`config.mk`:
```
export PLATFORM = ihp-sg13g2
export DESIGN_NAME = kuuga_bram_port_arbiter
export DESIGN_NICKNAME = d
export VERILOG_FILES = /design/src/rtl/kuuga_bram_port_arbiter.sv
export SDC_FILE = /design/constraint.sdc
export NUM_CORES = 1
export LEC_CHECK = 0
export BUFFER_PORTS_ARGS = -buffer_cell sg13g2_buf_4
export CORE_ASPECT_RATIO = 0.9
export CORE_UTILIZATION = 30
export DETAILED_ROUTE_END_ITERATION = 6
export MAX_ROUTING_LAYER = Metal4
export PLACE_DENSITY = 0.84
export SYNTH_ARGS = -nofsm -noshare
export SYNTH_HDL_FRONTEND = slang
export SYNTH_SLANG_ARGS = --single-unit
```
`constraint.sdc`:
```
create_clock -name clk -period 2.3 [get_ports clk]
set_clock_uncertainty 0.2 [all_clocks]
set_input_delay 0.23 -clock clk [delete_from_list [all_inputs] [get_ports clk]]
set_output_delay 0.23 -clock clk [all_outputs]
set_load 0.05 [all_outputs]
```
`src/rtl/kuuga_bram_port_arbiter.sv`:
```
// Shares one single-port BRAM between the fetch and LSU request ports.
// Round-robin on contention; responses return READ_LATENCY cycles after grant.
module kuuga_bram_port_arbiter #(
  parameter int ADDR_WIDTH   = 16,
  parameter int DATA_WIDTH   = 32,
  parameter int READ_LATENCY = 2
) (
  input  logic                    clk,
  input  logic                    reset,
  input  logic                    inst_req_i,
  input  logic [ADDR_WIDTH-1:0]   inst_addr_i,
  output logic                    inst_gnt_o,
  output logic                    inst_rvalid_o,
  output logic [DATA_WIDTH-1:0]   inst_rdata_o,
  input  logic                    data_req_i,
  input  logic [ADDR_WIDTH-1:0]   data_addr_i,
  input  logic                    data_we_i,
  input  logic [DATA_WIDTH/8-1:0] data_be_i,
  input  logic [DATA_WIDTH-1:0]   data_wdata_i,
  output logic                    data_gnt_o,
  output logic                    data_rvalid_o,
  output logic [DATA_WIDTH-1:0]   data_rdata_o,
  output logic                    bram_en_o,
  output logic [DATA_WIDTH/8-1:0] bram_we_o,
  output logic [ADDR_WIDTH-3:0]   bram_addr_o,
  output logic [DATA_WIDTH-1:0]   bram_wdata_o,
  input  logic [DATA_WIDTH-1:0]   bram_rddata_i,
  output logic                    bram_rst_o
);

  typedef enum logic {
    OWNER_INST = 1'b0,
    OWNER_DATA = 1'b1
  } owner_e;

  owner_e                  last_owner_q, last_owner_d;
  logic [READ_LATENCY-1:0] pipe_valid_q, pipe_valid_d;
  logic [READ_LATENCY-1:0] pipe_is_data_q, pipe_is_data_d;
  logic                    inst_win, data_win;
  logic                    resp_valid;
  logic                    unused_addr_lsbs;

  // Word addressing drops the byte offset of both requesters.
  assign unused_addr_lsbs = ^{inst_addr_i[1:0], data_addr_i[1:0]};

  always_comb begin
    inst_win = 1'b0;
    data_win = 1'b0;
    if (!reset) begin
      if (inst_req_i && data_req_i) begin
        data_win = (last_owner_q == OWNER_INST);
        inst_win = !data_win;
      end else begin
        inst_win = inst_req_i;
        data_win = data_req_i;
      end
    end
  end

  assign inst_gnt_o = inst_win;
  assign data_gnt_o = data_win;

  always_comb begin
    bram_en_o    = inst_win | data_win;
    bram_we_o    = '0;
    bram_addr_o  = '0;
    bram_wdata_o = '0;
    if (data_win) begin
      bram_addr_o  = data_addr_i[ADDR_WIDTH-1:2];
      bram_wdata_o = data_wdata_i;
      if (data_we_i) begin
        bram_we_o = data_be_i;
      end
    end else if (inst_win) begin
      bram_addr_o  = inst_addr_i[ADDR_WIDTH-1:2];
      bram_wdata_o = data_wdata_i;
    end
  end

  always_comb begin
    last_owner_d = last_owner_q;
    if (data_win) begin
      last_owner_d = OWNER_DATA;
    end else if (inst_win) begin
      last_owner_d = OWNER_INST;
    end
    // Stage 0 takes the current grant; the pipe never stalls.
    pipe_valid_d      = pipe_valid_q << 1;
    pipe_valid_d[0]   = inst_win | data_win;
    pipe_is_data_d    = pipe_is_data_q << 1;
    pipe_is_data_d[0] = data_win;
  end

  always_ff @(posedge clk) begin
    if (reset) begin
      last_owner_q   <= OWNER_INST;
      pipe_valid_q   <= '0;
      pipe_is_data_q <= '0;
    end else begin
      last_owner_q   <= last_owner_d;
      pipe_valid_q   <= pipe_valid_d;
      pipe_is_data_q <= pipe_is_data_d;
    end
  end

  // Responses are suppressed during reset so in-flight accesses never surface.
  assign resp_valid    = pipe_valid_q[READ_LATENCY-1] & ~reset;
  assign inst_rvalid_o = resp_valid & ~pipe_is_data_q[READ_LATENCY-1];
  assign data_rvalid_o = resp_valid & pipe_is_data_q[READ_LATENCY-1];
  assign inst_rdata_o  = bram_rddata_i;
  assign data_rdata_o  = bram_rddata_i;
  assign bram_rst_o    = reset;

endmodule

```
---- Yosys cells after proc, flatten, opt, wreduce, memory -nomap -nowiden ----
Cells that the tools add are included.
operators by class
  mux-type cells .......................... 12
  bitwise logic cells ..................... 7
  reduce and logical (&&, ||, !) cells .... 2
operators with widths
  cell               number
  $mux 32            2
  $mux 14            2
  $mux 4             2
  $mux 1             6
  $and 1x1->1        3
  $not 1->1          3
  $reduce_bool 2->1  1
  $logic_and 1x1->1  1
  $or 1x1->1         1
storage, ports and cells
  flip-flop bits (word level) ............. 5
  bits of input ports ..................... 105
  output and inout port bits .............. 120
  word-level logic and storage cells ...... 24

---- Logic depth before layout (Yosys ltp) ----
Gate-level depths: netlist of run 1.
  word-level depth ........................ 5
  mapped depth ............................ 5
  mapped depth without buffers ............ 3

---- Least setup slack after synthesis of run 1 ----
OpenSTA, ideal clock, no wires.
  path type ............................... in2out
  from .................................... in inst_req_i
  to ...................................... out bram_addr_o[10]
  arrival time ............................ 0.909 ns
  required time ........................... 1.870 ns
  slack ................................... 0.961 ns
  cell stages on the path ................. 5
  path buffers ............................ 2
  cell sequence ........................... buf_8 -> nand2_2 -> buf_4 -> nand3_1 -> a21oi_1
between the ends
  word-level cells in the longest chain between the ends .. 5
  elaborated cells on any way between the ends .. 7
  classes of those cells .................. mux (6); reduce/logical (1)
ends and longest elaborated chain
  what                RTL line  RTL
  start: declaration  10        input logic inst_req_i,
  $logic_and 1x1->1   50        if (inst_req_i && data_req_i) begin
  $mux 1              50
  $mux 1              49        if (!reset) begin
  $mux 14             74        end else if (inst_win) begin
  $mux 14 (*)         68        if (data_win) begin
  end: declaration    25        output logic [ADDR_WIDTH-3:0] bram_addr_o,
Mark *: on every way between the ends. The rest lies on a longest branch, timed or not.

---- Worst setup path after layout of run 1 ----
  from .................................... reg last_owner_q
  to ...................................... out bram_addr_o[11]
between the ends
  word-level cells in the longest chain between the ends .. 4
  elaborated cells on any way between the ends .. 7
  classes of those cells .................. mux (6); bitwise (1)
ends and longest elaborated chain
  what                                        RTL line  RTL
  start: declaration                          36        owner_e last_owner_q, last_owner_d;
  start signal: assignment                    100       last_owner_q <= last_owner_d;
  $mux 1 / $not 1->1 (equally long branches)  50, 51
  $mux 1 (on tied branches)                   49, 50
  $mux 14 / $mux 1 (equally long branches)    74, 49
  $mux 14 (*)                                 68
Marks and branches as above.

==> run metrics, run 1 <==
synthesis warning total=1; Setup CP Type=flop to output port; Final Hold Fails=0; Rows=19; Placement Cell Area=3070 um^2; most frequent cells in the layout=buf_4 (127), and2_1 (36), nand3_1 (28); VDD IR-drop max=0.890 mV; max-fanout violation count=0; post-synth cell types=19; RePlAce Congestion=0.752; max-cap violations=0; post-route ant nets=0; final instance area=between 3000 and 4000 um^2; PD cells=147 nW/um^2; final WL=6420 um; largest net degree at the start of global routing=9; global route total overflow=0; final setup margin=slightly below 0.7 ns; Hold Crit Class=input pin to flop; Clk network pwr share=around 16%; IO Count=225; # resized after CTS=0; post-CTS setup buffers=0; Hold Slack=0.0354 ns; hold_buf cts=0; Synth Cell Area=1790 um^2; Layout area overhead=74.7%; share of the synthesized area in the top cell type=a little over a quarter; most common cell after layout, fill and taps aside=buf_4; CTS Root Buffer Type=buf_4; Port Buffer Count=124; reg2reg setup slack=1.24 ns; CTS Sinks=5; simple-gate area share of the yosys netlist=41.2%; core area=approximately 5800 um^2; HPWL after DPL=roughly 6000 um; largest family of logic cells by synthesized area=simple AND/OR/NAND/NOR gates; period utilisation layout=between 70% and 80%; Iter 0 DRT Violations=37; vias in the first global route=1332; CTS tree=built; Least-Margin Pin Slew=approximately 0.16 ns; RSZ-0062 raised after global routing=no; ANT cells=0; Synth Register Bits=5; H-tree depth=1; Worst setup EP type=output port; cell taking the most area after synthesis=buf_1; Slew Viols, Final=0; Final Util=53.9%; Worst-path clk slew=0.03 ns; top cells by area, synth=buf_1 (27%), and2_1 (18%), nand3_1 (14%); Synth Flop Type=dfrbpq_1; data arrival time of the worst path=1.20 ns; starting density of the core=a little under a third; Clk Latency, worst-skew pair=0.16 ns; share of cells above drive strength 1=52.8%; WP data required=1.87 ns; cell count after synthesis=177; total negative setup slack=0 ns; Vias per Instance=between 4 and 5; number of antenna violations at the first check in global routing=0; via count=~1.2k; complex-gate fraction of the synthesized area=7.61%; Die Ht=108 um; Seq pwr share=27.1%; Syn Area/Cell=10.1 um^2; nets@finish=354; internal power=296 uW; routed len/inst=25.9 um; final worst path period need=between 1.5 and 2 ns; CTS max path bufs=2; TritonRoute pass-1 iters=4; CP startpoint kind=flop; DRC viols=0; Seq/Total Area, Yosys=13.7%; Max Clk Rate=between 600 and 700 MHz; fill count=371; cts bufs inserted=3; Tot GR Track Use=a little under a tenth; Die Width=116 um; first-pass GRT wire length=9690 um; combinational fraction of design power=57.4%; Psw=approximately 160 uW; Sw Ratio=35.3%; die area=roughly 13000 um^2; Finish-stage setup viols=0; CP max FO=8; tap cells=0; status=finished clean; Leak Pwr=~0.20 uW; Placement Setup Slack=slightly below 0.8 ns; multiplexer share of the synthesized area=0%; xor and xnor fraction of the mapped netlist area=0%; Worst slew margin=roughly 94%
[layout make-up]
type | instances | area [um^2] | area share, %
Inverter | 2 | 10.9 | 0.349
Clock buffer | 3 | 43.5 | 1.39
Clock inverter | 1 | 5.44 | 0.174
Multi-Input combinational cell | 93 | 873 | 27.9
Tie cell | 5 | 36.3 | 1.16
Sequential cell | 5 | 245 | 7.84
Timing Repair Buffer | 139 | 1910 | 61.1
[layer usage]
layer | up-vias | track usage [%] | wire [um]
Metal5 | - | - | 0
Metal4 | 0 | 0.410 | 62
Metal3 | 16 | 12.4 | 3420
Metal2 | 550 | 14.8 | 2940
Metal1 | 645 | - | -
[power groups by stage]
stage / Sequential, uW / Combinational (uW) / Clock (uW)
2_1_floorplan: 125 / 258 / 0
5_1_grt: 125 / 277 / 76.1
6_report: 124 / 262 / 70.9
3_3_place_gp: 125 / 261 / 0
3_5_place_dp: 125 / 264 / 0
4_1_cts: 124 / 265 / 72.1
[cells in the mapped netlist, types with 2 or more instances]
master    number
nor2_2         2
buf_8          5
dfrbpq_1       5
nand3_1       28
buf_1         67
buf_4          2
a21oi_1       15
and3_1         4
buf_2          2
nor2b_1        2
inv_1          2
and2_1        36
[sequential cells by signal (all words and copies together), names as in the netlist]
name,cells
last_owner_q,1
pipe_is_data_q,2
pipe_valid_q,2
[critical path, cell delays in order, from the launching register on]
cell      delay [ns]
dfrbpq_1        0.21
nand2b_2        0.12
buf_1           0.14
buf_1           0.19
nand3_1         0.11
a21oi_1         0.12
buf_4           0.16
[per-stage QoR]
step | total power, uW | cells
after floorplan | 383 | 181
after global placement | 386 | 244
after detailed placement | 389 | 244
after CTS | 461 | 248
after global routing | 478 | 248
final | 457 | 248
[cell families after synthesis]
| logic type | Yosys count |
|---|---|
| buf+inv | 78 |
| simple gates | 78 |
| other cells | 1 |
| flops | 5 |
| compound gates | 15 |
[path summary, 6_finish.rpt]
kind                                                    from                      endpoint  cells past startpoint
worst min register to register  pipe_is_data_q[0]$_SDFF_PP0_  pipe_is_data_q[1]$_SDFF_PP0_                      1
worst min-delay path                                   reset     last_owner_q$_SDFFE_PP0P_                      2
worst max register to register     last_owner_q$_SDFFE_PP0P_     last_owner_q$_SDFFE_PP0P_                      4
worst max-delay path               last_owner_q$_SDFFE_PP0P_               bram_addr_o[11]                      6
Note: power is estimated with default switching activity, not from simulation.
==> inputs of run 2 (changes only) <==
- CORE_UTILIZATION: 30 -> 28
- PLACE_DENSITY: 0.84 -> 0.79
- clock period: 2.3 -> 1.54 ns (I/O delays scaled with it)
==> run 2 against run 1 <==
  * Via count fell by 2.8%
  * Setup slack worse by 0.51 ns
  * Count of clock-buffer cells in the layout unchanged
  * Global-route usage is 0.41 points lower
  * Clock power grew 48%
  * First-iteration DRC count grew 38%
  * Register-to-register slack worse by 0.60 ns
  * Total power up 50%
  * Sequential power rose by 50%
  * Die area increased by 4.9%
  * Utilization fell by 1.6 points
  * Flip-flop and latch count unchanged
  * Largest power group unchanged
==> run metrics, run 2 (synthesis results as in run 1) <==
hold path start=data_req_i; Vias per Instance=4.73 (-3.2%); Clk Latency, worst-skew pair=0.15 ns (about the same); TritonRoute pass-1 iters=4 (unchanged); Reg2Reg Launch Point=last_owner_q$_SDFFE_PP0P_; Hold Crit Class=input pin to flop; Top delay family on crit path=buffers and inverters; die area=13200 um^2 (+4.9%); largest net degree at the start of global routing=9 (unchanged); status=finished clean; hold depth=3 (+1); Max Clk Rate=725 MHz; data arrival time of the worst path=1.03 ns (-0.17 ns); R2R depth=3 (-1); most common cell after layout, fill and taps aside=buf_4; Worst-path clk slew=0.03 ns (about the same); Leak Pwr=0.211 uW (+7.7%); tap cells=0 (unchanged); final WL=6690 um (+4.3%); CTS Sinks=5 (unchanged); critical path's slowest cell=dfrbpq_1; RSZ-0062 raised after global routing=no; fill count=368 (-0.81%); max-fanout violation count=0 (unchanged); Least-Margin Pin Slew=0.170 ns (+0.0129 ns); Die Ht=111 um (+2.4%); Final Util=52.3% (-1.6 points); Worst setup EP type=output port; RePlAce Congestion=0.741 (-1.5%); Max stage delay on crit path=0.21 ns (about the same); largest registers=pipe_is_data_q x2, pipe_valid_q x2, last_owner_q x1; Iter 0 DRT Violations=51 (+38%); CP bufs+invs=2 (-1); final worst path period need=around 1.4 ns; first-pass GRT wire length=9400 um (-3.0%); Worst slew margin=93.2% (-0.51 points); Layout area overhead=75.6%; Rows=19 (unchanged); WP data required=1.19 ns (-0.68 ns); max-cap violations=0 (unchanged); via count=1177 (-2.8%); CP startpoint kind=flop; PD cells=218 nW/um^2 (+49%); DRC viols=0 (unchanged); Slew Viols, Final=0 (unchanged); HPWL after DPL=6110 um (+4.4%); most frequent cells in the layout=buf_4 (127), and2_1 (36), nand3_1 (28); IO Count=225 (unchanged); reg2reg setup slack=0.64 ns (-0.60 ns); vias in the first global route=1270 (-4.7%); H-tree depth=1 (unchanged); ANT cells=0 (unchanged); global route total overflow=0 (unchanged); Die Width=119 um (+2.5%); # resized after CTS=0 (unchanged); Tot GR Track Use=9.12% (-0.41 points); Multi-input gate area=873 um^2 (unchanged); Final Hold Fails=0 (unchanged); total negative setup slack=0 ns (unchanged); Endpoint, Worst Hold=pipe_valid_q[0]$_SDFF_PP0_; nets@finish=355 (+0.28%); share of cells above drive strength 1=52.6% (-0.21 points); Setup CP Type=flop to output port; starting density of the core=29.8% (-1.1 points); CP max FO=6 (-2); CTS tree=built; CTS Root Buffer Type=buf_4; cts bufs inserted=3 (unchanged); CP Cell Sequence=nand2b_2, buf_1, nand3_1, a21oi_1, buf_4; number of antenna violations at the first check in global routing=0 (unchanged); core area=6000 um^2 (+3.6%); post-route ant nets=0 (unchanged); Finish-stage setup viols=0 (unchanged); period utilisation layout=between 80% and 90%; Port Buffer Count=124 (unchanged); CTS max path bufs=2 (unchanged); Crit Reg-Reg Endpoint=last_owner_q$_SDFFE_PP0P_; routed len/inst=26.9 um (+3.9%); Reg area=245 um^2 (unchanged); VDD IR-drop max=0.895 mV (+0.60%)
-- run 2: final cells by class --
| cell class | instances | area share, % |
|---|---|---|
| timing repair buffer | 140 | 61.3 |
| multi-input combinational | 93 | 27.8 |
| clock buffer | 3 | 1.39 |
| sequential | 5 | 7.80 |
| tie | 5 | 1.16 |
| clock inverter | 1 | 0.173 |
| inverter | 2 | 0.347 |
-- run 2: worst max-delay path by stage --
stage                                    startpoint               to  cells after the start
after floorplan           last_owner_q$_SDFFE_PP0P_  bram_addr_o[10]                      4
after global placement                   data_req_i   bram_addr_o[9]                      6
after detailed placement                 data_req_i  bram_addr_o[12]                      6
after CTS                 last_owner_q$_SDFFE_PP0P_   bram_addr_o[3]                      5
after global routing      last_owner_q$_SDFFE_PP0P_   bram_addr_o[3]                      5
final                     last_owner_q$_SDFFE_PP0P_   bram_addr_o[3]                      5
-- run 2: per-layer routing --
| layer | vias to the layer above | global-route usage [%] | routed length (um) |
|---|---|---|---|
| Metal2 | 520 | 13.1 | 2870 |
| Metal5 | - | - | 0 |
| Metal3 | 8 | 12.9 | 3790 |
| Metal1 | 649 | - | - |
| Metal4 | 0 | 0.250 | 35 |
-- run 2: metrics by stage --
| stage | cell area [um^2] | std cells | worst slack, ns | total power (uW) | hold slack, ns |
|---|---|---|---|---|---|
| after floorplan | 1820 | 181 | 0.335 | 572 | 0.0464 |
| after global placement | 3070 | 244 | 0.272 | 577 | 0.0495 |
| after detailed placement | 3070 | 244 | 0.230 | 582 | 0.0556 |
| after CTS | 3140 | 249 | 0.155 | 691 | 0.0240 |
| after global routing | 3140 | 249 | 0.0792 | 720 | 0.0395 |
| final | 3140 | 249 | 0.160 | 685 | 0.0131 |
-- run 2: worst reg2reg max path: stages, from the launching register on --
cell and delay (ns):
dfrbpq_1 0.20, nand2b_2 0.16, buf_1 0.14, a21oi_1 0.08
-- run 2: timing repair --
| action | in CTS | in global routing |
|---|---|---|
| setup buffers | 0 | 0 |
| hold buffers | 1 | 0 |
| endpoints found under the hold margin | 1 | 0 |
-- run 2: power breakdown --
group / internal [uW] / switching (uW)
sequential: 183 / 2.27
combinational: 187 / 207
clock: 72.7 / 32.1
total: 443 / 242
==> inputs of run 3 (changes only) <==
- RECOVER_POWER: not set -> 100
==> run 3 against run 2 <==
  * Global-route usage is the same
  * Count of clock-buffer cells in the layout is the same
  * Total power shrank 4.3%
  * Critical path depth is the same
  * Sequential power is essentially flat
  * Register-to-register slack is essentially flat
  * Combinational power shrank 7.4%
  * Sequential share of layout area grew 0.70 points
  * First-iteration DRC count shrank 18%
  * Maximum frequency shrank 2.9%
  * Non-clock buffer count is the same
  * Worst hold slack lost 0.0021 ns
  * Largest power group unchanged
==> run metrics, run 3 (synthesis results as in run 1) <==
Crit Reg-Reg Endpoint=last_owner_q$_SDFFE_PP0P_; Worst slew margin=89.3% (-3.9 points); max-fanout violation count=0 (unchanged); ANT cells=0 (unchanged); largest net degree at the start of global routing=9 (unchanged); cts bufs inserted=3 (unchanged); CP max FO=7 (+1); Vias per Instance=4.78 (+1.2%); CTS tree=built; WP data required=1.19 ns (about the same); DRC viols=0 (unchanged); RSZ-0062 raised after global routing=no; HPWL after DPL=6110 um (unchanged); status=finished clean; CP Capture Point=bram_addr_o[6]; Port Buffer Count=124 (unchanged); CTS Root Buffer Type=buf_4; CP Cell Sequence=nand2_1, buf_1, nand3_1, a21oi_1, buf_1; post-route ant nets=0 (unchanged); Psw=239 uW (-1.2%); most common cell after layout, fill and taps aside=buf_4; # resized after CTS=0 (unchanged); Least-Margin Pin Slew=0.268 ns (+0.0982 ns); final WL=6740 um (+0.72%); Sw Ratio=36.4% (+1.2 points); H-tree depth=1 (unchanged); critical path's slowest cell=buf_1; Die Ht=111 um (unchanged); Seq pwr share=28.3% (+1.2 points); Hold Crit Class=input pin to flop; Leak Pwr=0.216 uW (+2.3%); via count=1191 (+1.2%); CTS Sinks=5 (unchanged); nets@finish=355 (unchanged); largest registers=pipe_is_data_q x2, pipe_valid_q x2, last_owner_q x1; die area=13200 um^2 (unchanged); tap cells=0 (unchanged); Max stage delay on crit path=0.23 ns (+0.02 ns); R2R depth=3 (unchanged); Setup CP Type=flop to output port; Iter 0 DRT Violations=42 (-18%); Worst Setup SP=last_owner_q$_SDFFE_PP0P_; combinational fraction of design power=55.7% (-1.9 points); total negative setup slack=0 ns (unchanged); Rows=19 (unchanged); TritonRoute pass-1 iters=4 (unchanged); VDD IR-drop max=0.994 mV (+11%); Layout area overhead=61.1%; hold depth=3 (unchanged); hold path start=inst_req_i; Reg2Reg Launch Point=last_owner_q$_SDFFE_PP0P_; routed len/inst=27.1 um (+0.72%); Tot GR Track Use=9.12% (unchanged); most frequent cells in the layout=buf_4 (87), and2_1 (36), buf_1 (34); reg2reg setup slack=0.64 ns (about the same); period utilisation layout=92.2% (+2.7 points); Final Hold Fails=0 (unchanged); final worst path period need=1.42 ns (+0.0410 ns); Max Clk Rate=704 MHz (-2.9%); Worst setup EP type=output port; Clk network pwr share=16.0% (+0.7 points); data arrival time of the worst path=1.07 ns (+0.04 ns); Slew Viols, Final=0 (unchanged); PD cells=228 nW/um^2 (+4.3%); IO Count=225 (unchanged); first-pass GRT wire length=9400 um (unchanged); core area=6000 um^2 (unchanged); hold_buf cts=1 (unchanged); internal power=416 uW (-6.0%); starting density of the core=29.8% (unchanged); number of antenna violations at the first check in global routing=0 (unchanged); Worst-path clk slew=0.03 ns (about the same); Die Width=119 um (unchanged); global route total overflow=0 (unchanged); post-CTS setup buffers=0 (unchanged); vias in the first global route=1270 (unchanged); Finish-stage setup viols=0 (unchanged); share of cells above drive strength 1=44.2% (-8.4 points); max-cap violations=0 (unchanged); Total Power Consumption=655 uW (-4.3%); Clk Latency, worst-skew pair=0.15 ns (about the same); RePlAce Congestion=0.741 (unchanged); CTS max path bufs=2 (unchanged); CP startpoint kind=flop; critical path's most frequent cell=buf_1
[run 3: worst min-delay path by stage]
stage                                        end  slack (ns)
finish                pipe_valid_q[0]$_SDFF_PP0_        0.01
global route          pipe_valid_q[0]$_SDFF_PP0_        0.03
CTS                   pipe_valid_q[0]$_SDFF_PP0_        0.02
detailed placement  pipe_is_data_q[1]$_SDFF_PP0_        0.06
global placement    pipe_is_data_q[1]$_SDFF_PP0_        0.05
floorplan           pipe_is_data_q[1]$_SDFF_PP0_        0.05
[run 3: worst max-delay path, delay by kind of cell (launching register included)]
family / cells / cell delay [ns]
buf+inv: 2 / 0.41
simple gates: 2 / 0.23
flops: 1 / 0.19
compound gates: 1 / 0.08
[run 3: area by class of cell]
cell class,count,area (um^2)
Timing Repair Buffer,140,1670
Fill cell,404,3120
Sequential cell,5,245
Inverter,2,10.9
Tie cell,5,36.3
Clock buffer,3,43.5
Multi-Input combinational cell,93,865
Clock inverter,1,5.44
[run 3: power groups by stage]
stage	Clock (uW)	Sequential, uW	Combinational [uW]
after floorplan	0	186	385
after detailed placement	0	187	395
final	105	185	365
after CTS	108	185	398
after global placement	0	187	391
after global routing	118	186	387
[run 3: stage by stage]
stage          hold slack, ns  area [um^2]  instances  setup WS, ns  util [%]
4_1_cts                0.0240         3140        249         0.155      52.3
6_report               0.0110         2880        249         0.119      48.0
3_3_place_gp           0.0495         3070        244         0.272      51.2
2_1_floorplan          0.0464         1820        181         0.335         -
5_1_grt                0.0348         2880        249        0.0398      48.0
3_5_place_dp           0.0556         3070        244         0.230      51.2
[run 3: layer usage]
metal	track usage, %	wire (um)	vias to the layer above
Metal1	-	-	649
Metal2	13.1	2870	533
Metal3	12.9	3830	9
Metal4	0.250	48	0
Metal5	-	0	-
